--- src/rtl/uart_rx_8n1_pkg.sv ---
// Shared definitions for the 8N1 UART blocks: frame geometry, default bit
// timing and the receiver state encoding.
package uart_rx_8n1_pkg;

    localparam int UART_DATA_BITS            = 8;
    localparam int UART_CLKS_PER_BIT_DEFAULT = 16;

    typedef enum logic [2:0] {
        ST_IDLE,
        ST_START,
        ST_DATA,
        ST_STOP,
        ST_BREAK
    } uart_state_e;

endpackage

--- src/rtl/uart_rx_8n1_if.sv ---
// Receive-side result bundle: the receiver drives it (master), user logic
// consumes it (slave).
interface uart_rx_8n1_if;
    import uart_rx_8n1_pkg::*;

    logic [UART_DATA_BITS-1:0] rxbyte;
    logic                      rxdone;
    logic                      rxerr;
    logic                      busy;

    modport master (output rxbyte, rxdone, rxerr, busy);
    modport slave  (input  rxbyte, rxdone, rxerr, busy);

endinterface

--- src/rtl/uart_rx_8n1_sync2.sv ---
// Two-flop synchroniser for an asynchronous, idle-high input line.
module uart_rx_8n1_sync2 (
    input  logic clk,
    input  logic rst_n,
    input  logic d,
    output logic q
);

    logic meta;

    // NOTE: both flops reset to the idle level (1) so reset release never looks like a start bit.
    always_ff @(posedge clk or negedge rst_n) begin
        if (!rst_n) begin
            meta <= 1'b1;
            q    <= 1'b1;
        end else begin
            meta <= d;
            q    <= meta;
        end
    end

endmodule

--- src/rtl/uart_rx_8n1.sv ---
// 8N1 UART receiver: mid-bit sampling at CLKS_PER_BIT clocks per bit,
// one-cycle rxdone / rxerr strobes, break hold-off after a framing error.
module uart_rx_8n1
    import uart_rx_8n1_pkg::*;
#(
    parameter int CLKS_PER_BIT = UART_CLKS_PER_BIT_DEFAULT
) (
    input  logic          clk,
    input  logic          rst_n,
    input  logic          rx,
    uart_rx_8n1_if.master bus
);

    localparam int HALF  = CLKS_PER_BIT / 2;
    localparam int CNT_W = $clog2(CLKS_PER_BIT);

    localparam logic [CNT_W-1:0] CNT_LAST = CNT_W'(CLKS_PER_BIT - 1);
    localparam logic [CNT_W-1:0] CNT_MID  = CNT_W'(HALF - 1);

    uart_state_e               state;
    logic [CNT_W-1:0]          cnt;
    logic [2:0]                bitidx;
    logic [UART_DATA_BITS-1:0] shift;
    logic                      rx_s;

    uart_rx_8n1_sync2 u_sync (
        .clk   (clk),
        .rst_n (rst_n),
        .d     (rx),
        .q     (rx_s)
    );

    // NOTE: all state and outputs update with non-blocking assignments so every branch sees pre-edge values.
    always_ff @(posedge clk or negedge rst_n) begin
        if (!rst_n) begin
            state      <= ST_IDLE;
            cnt        <= '0;
            bitidx     <= '0;
            shift      <= '0;
            bus.rxbyte <= '0;
            bus.rxdone <= 1'b0;
            bus.rxerr  <= 1'b0;
            bus.busy   <= 1'b0;
        end else begin
            // NOTE: strobes default low here and are raised only by the branch that completes a frame.
            bus.rxdone <= 1'b0;
            bus.rxerr  <= 1'b0;

            case (state)
                ST_IDLE: begin
                    if (!rx_s) begin
                        state    <= ST_START;
                        cnt      <= '0;
                        bus.busy <= 1'b1;
                    end
                end

                ST_START: begin
                    if (cnt == CNT_MID) begin
                        cnt <= '0;
                        if (!rx_s) begin
                            state  <= ST_DATA;
                            bitidx <= '0;
                        end else begin
                            // Start bit gone by mid-bit: treat as a glitch.
                            state    <= ST_IDLE;
                            bus.busy <= 1'b0;
                        end
                    end else begin
                        cnt <= cnt + 1'b1;
                    end
                end

                ST_DATA: begin
                    if (cnt == CNT_LAST) begin
                        cnt    <= '0;
                        shift  <= {rx_s, shift[UART_DATA_BITS-1:1]};
                        bitidx <= bitidx + 3'd1;
                        if (bitidx == 3'd7) begin
                            state <= ST_STOP;
                        end
                    end else begin
                        cnt <= cnt + 1'b1;
                    end
                end

                ST_STOP: begin
                    if (cnt == CNT_LAST) begin
                        cnt <= '0;
                        if (rx_s) begin
                            bus.rxbyte <= shift;
                            bus.rxdone <= 1'b1;
                            state      <= ST_IDLE;
                            bus.busy   <= 1'b0;
                        end else begin
                            bus.rxerr <= 1'b1;
                            state     <= ST_BREAK;
                        end
                    end else begin
                        cnt <= cnt + 1'b1;
                    end
                end

                ST_BREAK: begin
                    // A line held low must return high before a new frame can start.
                    if (rx_s) begin
                        state    <= ST_IDLE;
                        bus.busy <= 1'b0;
                    end
                end

                default: begin
                    state    <= ST_IDLE;
                    bus.busy <= 1'b0;
                end
            endcase
        end
    end

endmodule

--- src/flat_wrapper.sv ---
// flat-port wrapper written by rule: the top's interface ports become plain ports
module uart_rx_8n1_flat import uart_rx_8n1_pkg::*;
#(
    parameter int CLKS_PER_BIT = UART_CLKS_PER_BIT_DEFAULT
)
  (clk, rst_n, rx, bus_rxbyte, bus_rxdone, bus_rxerr, bus_busy);
  uart_rx_8n1_if bus_i ();
  input  logic clk;
  input  logic rst_n;
  input  logic rx;
  output wire logic [$bits(bus_i.rxbyte)-1:0] bus_rxbyte;
  output wire logic [$bits(bus_i.rxdone)-1:0] bus_rxdone;
  output wire logic [$bits(bus_i.rxerr)-1:0] bus_rxerr;
  output wire logic [$bits(bus_i.busy)-1:0] bus_busy;
  assign bus_rxbyte = bus_i.rxbyte;
  assign bus_rxdone = bus_i.rxdone;
  assign bus_rxerr = bus_i.rxerr;
  assign bus_busy = bus_i.busy;
  uart_rx_8n1 #(.CLKS_PER_BIT(CLKS_PER_BIT)) u_core (.clk(clk), .rst_n(rst_n), .rx(rx), .bus(bus_i));
endmodule
--- config.mk ---
export PLATFORM = asap7
export DESIGN_NAME = uart_rx_8n1_flat
export DESIGN_NICKNAME = d
export VERILOG_FILES = /design/src/rtl/uart_rx_8n1_pkg.sv /design/src/rtl/uart_rx_8n1_if.sv /design/src/rtl/uart_rx_8n1_sync2.sv /design/src/rtl/uart_rx_8n1.sv /design/src/flat_wrapper.sv
export SDC_FILE = /design/constraint.sdc
export NUM_CORES = 1
export LEC_CHECK = 0
export ABC_AREA = 1
export ABC_CLOCK_PERIOD_IN_PS = 310
export BUFFER_PORTS_ARGS = -buffer_cell BUFx2_ASAP7_75t_R
export CAP_MARGIN = 10
export CORE_UTILIZATION = 59
export CORNER = TC
export CTS_CLUSTER_SIZE = 40
export DETAILED_ROUTE_END_ITERATION = 8
export HOLD_SLACK_MARGIN = 15.0
export MAX_ROUTING_LAYER = M5
export PLACE_DENSITY_LB_ADDON = 0.25
export SYNTH_ARGS = -nofsm -noshare
export SYNTH_HDL_FRONTEND = slang
export SYNTH_HIERARCHICAL = 1
export SYNTH_MINIMUM_KEEP_SIZE = 0
export SYNTH_SLANG_ARGS = --single-unit
--- constraint.sdc ---
# times in ps, capacitances in fF
create_clock -name clk -period 310 [get_ports clk]
set_input_delay 46.5 -clock clk [delete_from_list [all_inputs] [get_ports clk]]
set_output_delay 46.5 -clock clk [all_outputs]
set_load 1 [all_outputs]
* After elaboration in Yosys (flattened, before gate mapping)
Index checks and enable logic that the tools add are counted.
** Storage, ports and cells
- Register bits after elaboration :: 31
- Output and inout bits :: 11
** Cells by class
- $add $sub $neg :: 2
- Equality and inequality tests :: 14
- Mux-type cells :: 28
- Bitwise logic cells :: 1
- Reductions and logical operators :: 10
** Operator list (number)
- 3-bit 2-to-1 mux :: 10
- 3-bit case mux with 5 select lines :: 1
- 4-bit 2-to-1 mux :: 3
- 4-bit case mux with 3 select lines :: 1
- 1-bit 2-to-1 mux :: 10
- 2-bit by 1-bit != test with 1-bit output (second input constant) :: 4
- 4-bit AND reduction :: 2
- 3-bit by 2-bit == test with 1-bit output (second input constant) :: 2
- 3-bit == test (second input constant) :: 2
- 2-bit != test (second input constant) :: 3
- 3-bit case mux with 2 select lines :: 1
- 6-bit AND reduction :: 1
- 1-bit case mux with 5 select lines :: 1
- 4-bit by 1-bit adder with 4-bit output (second input constant) :: 1
- 4-bit by 3-bit == test with 1-bit output (second input constant) :: 1
- 4-bit == test (second input constant) :: 1
- 2-bit AND reduction :: 2
- 3-bit by 1-bit adder with 3-bit output (second input constant) :: 1
- 3-bit by 1-bit == test with 1-bit output (second input constant) :: 1
- 3-bit logical NOT :: 1
- 3-bit AND reduction :: 1
- 3-bit nonzero test :: 1
- 2-bit 2-to-1 mux :: 1
- 2-bit nonzero test :: 1
- other kinds (2) :: 2

* Logic depth before layout (Yosys ltp)
Gate-level depths: netlist (run 1).
- Depth in word-level cells :: 4
- Gate-level depth with buffers :: 8
- Mapped depth without buffers :: 8

* Modules after synthesis
Netlist (run 1), hierarchy kept.
** By module, submodules not included
- uart_rx_8n1 :: times used 1, cells each 159, area an instance 23.634 sq um, sequential area each 10.993 sq um
- uart_rx_8n1_sync2 :: times used 1, cells each 5, area an instance 0.948 sq um, sequential area each 0.758 sq um

* Worst setup path before layout (run 1)
OpenSTA, ideal clock, no wires.
- Path type :: reg-to-reg
- Start :: reg u_core.state[1]
- End :: reg u_core.bitidx[1]
- Arrival :: 225.8 ps
- Data required time :: 281.4 ps
- Setup slack :: 55.6 ps
- Stages on the path, launching flop included :: 7
- Path buffers :: 0
- Cell sequence :: DFFASRHQNx1 -> INVx3 -> NAND3x1 -> NOR2x1 -> INVx2 -> OR3x1 -> OAI21x1
** On the way
- Word-level cells in the longest chain between the ends :: 3
- Elaborated cells on any way between the ends :: 8
- Those cells by class :: eq/ne: 5; mux: 1; reduce/logical: 2
** Ends and longest elaborated chain
- from (decl) :: line uart_rx_8n1.sv:20 : uart_state_e state;
- from (signal assigned) :: line uart_rx_8n1.sv:36 : state <= ST_IDLE;
- from (signal assigned) :: line uart_rx_8n1.sv:52 : state <= ST_START;
- from (signal assigned) :: line uart_rx_8n1.sv:62 : state <= ST_DATA;
- 3-bit by 1-bit == test with 1-bit output / 3-bit by 2-bit == test with 1-bit output (equally long branches) :: line uart_rx_8n1.sv:49 : case (state)
- 2-bit != test (no line), or another cell as far along
- 4-bit AND reduction (no line)
- to (signal assigned) :: line uart_rx_8n1.sv:78 : bitidx <= bitidx + 3'd1;
- to (decl) :: line uart_rx_8n1.sv:22 : logic [2:0] bitidx;
Several ways; a longest one is shown, not always the timed one.
A chain may end at the register's enable or synchronous reset.

* Final worst setup path (run 1)
- Start :: reg u_core.state[2]
- End :: reg u_core.state[1]
** On the way
- Word-level cells in the longest chain between the ends :: 3
- Elaborated cells on any way between the ends :: 13
- Those cells by class :: eq/ne: 10; mux: 1; reduce/logical: 2
** Ends and longest elaborated chain (line)
- 3-bit by 2-bit == test with 1-bit output, or another cell as far along :: uart_rx_8n1.sv:49
- 2-bit by 1-bit != test with 1-bit output (no line) / 2-bit != test (equally long branches)
- 6-bit AND reduction (no line)
Several ways; a longest one is shown, not always the timed one.

==> results.cfg, run 1 <==
[logic_synthesis]
yosysSeqAreaShare_pct = 47.8
ys_ff_latch = 31
syn_avg_cell_area_sq_um = 0.150
syn_area_sq_um = 24.6
yosys_warnings = 34
syn_inst = 164
yosysUniqueCellTypes = 21

[layout]
drive_above_1_share_pct = 23.5
final_core_util_pct = 72.4
diodes = 0
syn2layout_area_growth_pct = 17.5
nets = 219
fillerInstances = 201

[timing]
setup_viol = 0
timing.final.crit_share_pct = 89.3
slew_viol_final = 0
fmax_mhz = 3610
slew_headroom_pct = 56.8
rsz0062_at_grt = no
fin_skew_ps = 4.88
setup_ws_ps = 33.2
finalSetupTns_ps = 0
period_minus_slack_ps = 277
tightest_slew_ps = 138
hold_viol_final = 0

[die]
die_w_um = 8.45
die_area_sq_um = 71.5
initial_core_util_pct = 61.6
core_sq_um = 39.9
die_h_um = 8.45
io_pins = 14
row_count = 23

[setup_path]
slowest_delay_ps = 90
crit_required_ps = 346
worstSetupPathType = flip-flop to flip-flop
crit_arrival_ps = 313
critPathSlowestCell = DFFASRHQNx1
path_cells = INVx3, NOR3x1, NAND2x1, NAND2x2, NOR2x2, NAND2x1, NAND2x2
cp-start-kind = flip-flop
critPathMaxFanout = 5
worstSetupEndpointType = flip-flop

[clock_network]
root_buffer = BUFx2
numCtsBuffers = 5
clkTransAtPathRegs_ps = 29
cts_buffer_depth = 2
cts_max_level = 2
clk_latency_ps = 51
cts_resized = 0
cts_tree = built
clock_sinks = 31

[power]
vdd_ir_drop_max_mv = 3.77
p_leak_uw = 0.0191
power.density_nw_per_um2 = 14200

[route]
vias = 1483
via_per_inst = 5.64
dr_wl_m3_um = 177
route.m4.wl_um = 27
wirelength_m2_um = 135
drc = 0
drt_iter0_drc = 24
drt-total-wl_um = 349
drt_pre_antenna_iters = 4
postRouteAntennaNets = 0
wl_per_cell_um = 1.33

[grt]
overflow = 0
gr-usage-all-layers_pct = 9.01
grt_pass1_wl_um = 613
grt_max_degree = 32
first_global_vias = 1398

[placement]
detailed_place_hpwl_um = 277
port-buffer-count = 13
place_congestion = 0.549
pre_cts_ws_ps = 34.2

[job]
drv_cap = 0

[hold_path]
hold_path_class = primary input to flip-flop

[outcome]
status = finished clean
[worst max-delay path: cells and delay by family (launching register included)]
| kind | cells | cell delay [ps] |
|---|---|---|
| DFF | 1 | 90 |
| and+or+nand+nor | 6 | 142 |
| buffers and inverters | 1 | 29 |
[path summary, 6_finish.rpt]
kind	startpoint	to	slack (ps)	cells past startpoint
min in group asynchronous	rst_n	u_core/bus.rxbyte[0]	30	2
worst min register to register	u_core/shift[0]	u_core/bus.rxbyte[0]	49	1
worst max-delay path	u_core/state[2]	u_core/state[1]	33	7
worst min-delay path	rx	u_core/u_sync/meta	27	3
worst max register to register	u_core/state[2]	u_core/state[1]	33	7
max in group asynchronous	rst_n	u_core/u_sync/meta	216	2
[routing by layer]
metal / global-route usage, % / up-vias / share of wire, %
M2: 15.6 / 822 / 39
M1: - / 582 / -
M6: - / 0 / 0
M4: 2.94 / 11 / 7.7
M3: 13.7 / 68 / 51
M5: 1.51 / 0 / 2.0
M7: - / - / 0
[layout make-up]
type                            instances  area, sq um  area share (%)
Sequential cell                        31         11.8            40.7
Multi-Input combinational cell        101         10.9            37.7
Timing Repair Buffer                   19         1.43            4.95
Tie cell                               31         1.36            4.69
Tap cell                               46         1.34            4.64
Inverter                               27         1.31            4.54
Clock buffer                            7        0.744            2.57
Clock inverter                          1       0.0729           0.252
[cell usage in the layout (no fill, tap or decap), types with 3 or more instances in the layout]
cell type and n:
OR3x1 4, AOI21x1 3, NAND3x1 4, NAND2x1 22
BUFx2 21, NOR2x2 3, OAI21x1 24, INVx3 5
INVx1 22, AND2x2 5, AO21x1 12, DFFASRHQNx1 31
NAND2x2 7, TIEHIx1 31, BUFx3 3, NOR2x1 12
[repair_timing]
item,4_1_cts,5_1_grt
hold buffers,3,0
endpoints found under the setup margin,0,0
endpoints found under the hold margin,9,0
setup buffers,0,0
[through the flow]
step                std cells  hold WS [ps]  total power, uW  cell area, sq um
finish                    263          26.6              409              28.9
floorplan                 193          19.8              308              25.9
detailed placement        252          52.0              330              27.8
global route              263          23.1              425              28.9
CTS                       263          24.9              411              28.9
global placement          252          51.9              325              27.8
[synthesized netlist by cell type]
master / instances / share of area, %
INVx1: 22 / 3.9
AO21x1: 12 / 4.3
DFFASRHQNx1: 31 / 48
NAND2x1: 22 / 7.8
OA21x2: 2 / 0.83
TIEHIx1: 2 / 0.36
NOR3x2: 1 / 1.2
BUFx12f: 1 / 1.1
INVx2: 1 / 0.24
OAI21x1: 24 / 11
NOR2x2: 3 / 1.8
NAND3x1: 4 / 2.6
INVx3: 4 / 1.2
AND2x2: 5 / 1.8
NAND2x2: 7 / 4.2
OR3x1: 4 / 1.4
NOR2x1: 12 / 4.3
XOR2x2: 1 / 0.65
AOI21x1: 3 / 1.4
NOR3x1: 1 / 0.65
BUFx6f: 2 / 1.2
[sequential cells by signal, summed over array words and instances (netlist names), 3 cells and up]
signal and cells:
u_core/bus.rxbyte 8, u_core/cnt 4, u_core/state 3, u_core/shift 8, u_core/bitidx 3
[logic make-up (layout without fill, tap and decap cells)]
family	Yosys count	count (layout)	share of synthesized area, %
simple gates	59	59	25.7
compound gates	41	41	17.9
flops	31	31	47.8
buf+inv	30	54	7.59
other cells	2	31	0.356
xor+xnor	1	1	0.652
[where the power goes]
| part | internal (uW) | switching, uW | total, uW | leakage, uW |
|---|---|---|---|---|
| Clock | 41.9 | 40.7 | 82.6 | 0.000964 |
| Sequential | 101 | 21.2 | 122 | 0.00463 |
| Combinational | 77.4 | 127 | 204 | 0.0135 |
Power figures use the tool's default switching activity.
==> run 2, diff against run 1 <==
--- a/config.mk
+++ b/config.mk
@@ -13,8 +13,7 @@
 export CORNER = TC
 export CTS_CLUSTER_SIZE = 40
 export DETAILED_ROUTE_END_ITERATION = 8
-export HOLD_SLACK_MARGIN = 15.0
-export MAX_ROUTING_LAYER = M5
+export HOLD_SLACK_MARGIN = 2.0
 export PLACE_DENSITY_LB_ADDON = 0.25
 export SYNTH_ARGS = -nofsm -noshare
 export SYNTH_HDL_FRONTEND = slang
==> run 2 against run 1 <==
Compared with the run above:
- hold slack got worse by 17 ps
- core utilization shrank 0.15 points
- sequential power barely moved
==> results.cfg, run 2 (synthesis gave the netlist of run 1 again) <==
[grt]
gr-usage-all-layers_pct = 6.53
overflow = 0
first_global_vias = 1362
grt_pass1_wl_um = 574
grt_max_degree = 32

[outcome]
status = finished clean

[setup_path]
r2r_start = u_core/state[2]
endpoint = u_core/state[1]
critPathLaunch = u_core/state[2]
crit_required_ps = 346
crit_arrival_ps = 309
worstSetupEndpointType = flip-flop
r2r_end = u_core/state[1]
worstSetupPathType = flip-flop to flip-flop
r2r_cells = 7
rrSetupSlack_ps = 37
cp-start-kind = flip-flop
critPathMaxFanout = 5

[layout]
seqCellArea_sq_um = 11.8
multi_input_area_sq_um = 10.9
diodes = 0
drive_above_1_share_pct = 23.1
nets = 218
syn2layout_area_growth_pct = 17.3
fillerInstances = 230
layout_common_cells = 31 x DFFASRHQNx1, 31 x TIEHIx1, 24 x OAI21x1
reg_top3 = u_core/bus.rxbyte: 8 flops, u_core/shift: 8 flops, u_core/cnt: 4 flops
final_core_util_pct = 72.2

[die]
die_h_um = 8.45
row_count = 23
initial_core_util_pct = 61.6
io_pins = 14
die_area_sq_um = 71.5
die_w_um = 8.45
core_sq_um = 39.9

[route]
wl_per_cell_um = 1.24
postRouteAntennaNets = 0
top_layer_used = M5
vias = 1450
drt-total-wl_um = 326
wirelength_m2_um = 122
dr_wl_m3_um = 166
drc = 0
drt_pre_antenna_iters = 2
via_per_inst = 5.53
drt_iter0_drc = 17
route.m4.wl_um = 25

[timing]
timing.final.crit_share_pct = 87.9
slew_viol_final = 0
fin_skew_ps = 3.94
rsz0062_at_grt = no
period_minus_slack_ps = 273
setup_viol = 0
tightest_slew_ps = 137
setup_ws_ps = 37.5
slew_headroom_pct = 57.3
finalSetupTns_ps = 0
fmax_mhz = 3670
hold_viol_final = 0

[job]
drv_cap = 0

[power]
p_switching_uw = 188
p_leak_uw = 0.0192
p_sw_share_pct = 46.1
seqPwrFrac_pct = 29.6
clockPowerShare_pct = 20.3
internal_power_uw = 220
vdd_ir_drop_max_mv = 3.68
pwr-share-comb_pct = 50.2
power.density_nw_per_um2 = 14200

[hold_path]
hold_path_class = primary input to flip-flop

[clock_network]
clkTransAtPathRegs_ps = 29
cts_tree = built
cts_buffer_depth = 2
numCtsBuffers = 5
clock_sinks = 31
clk_latency_ps = 50
cts_max_level = 2
root_buffer = BUFx2
cts_resized = 0

[placement]
pre_cts_ws_ps = 37.8
place_congestion = 0.482
detailed_place_hpwl_um = 257
port-buffer-count = 13
==> run 2: cell types whose count changed in the layout (fill, tap and decap cells not counted) <==
| cell | delta |
|---|---|
| BUFx2 | -2 |
| BUFx3 | +1 |
==> run 2: area by class of cell <==
cell class | instances | share of cell area, %
Inverter | 27 | 4.55
Sequential cell | 31 | 40.8
Tie cell | 31 | 4.70
Clock buffer | 7 | 2.58
Multi-Input combinational cell | 101 | 37.7
Clock inverter | 1 | 0.253
Tap cell | 46 | 4.65
Timing Repair Buffer | 18 | 4.75
==> run 2: routing by layer <==
metal	up-vias	global-route usage, %
M1	580	-
M2	800	14.1
M3	56	13.2
M4	14	2.04
M5	0	2.84
M6	0	0
M7	-	0
==> run 2: how the worst min path moves through the flow <==
stage	startpoint	endpoint	cells after the start
5_1_grt	rx	u_core/u_sync/meta	2
2_1_floorplan	rst_n	u_core/u_sync/meta	0
3_3_place_gp	rx	u_core/u_sync/meta	1
4_1_cts	rx	u_core/u_sync/meta	2
6_report	rx	u_core/u_sync/meta	2
3_5_place_dp	rx	u_core/u_sync/meta	1
==> run 2: repair_timing <==
action,CTS,global route
setup buffers,0,0
hold endpoints to repair,1,0
hold buffers,1,0
==> run 2: critical path, stage by stage, from the launching register on <==
cell	delay, ps
DFFASRHQNx1	90
INVx3	28
NOR3x1	30
NAND2x1	39
NAND2x2	21
NOR2x2	19
NAND2x1	16
NAND2x2	14
==> run 2: through the flow <==
step	power, uW	std cells	area (sq um)	hold WS, ps
after floorplan	308	193	25.9	19.8
after global placement	325	253	27.9	51.9
after detailed placement	329	253	27.9	52.0
after CTS	411	262	28.8	7.60
after global routing	425	262	28.8	4.01
final	408	262	28.8	9.67
==> run 2: power groups by stage <==
stage	Clock [uW]	Combinational (uW)	Sequential (uW)
after detailed placement	0	205	124
final	82.7	205	121
after floorplan	0	186	123
after global placement	0	202	123
after CTS	84.1	206	121
after global routing	88.1	215	122
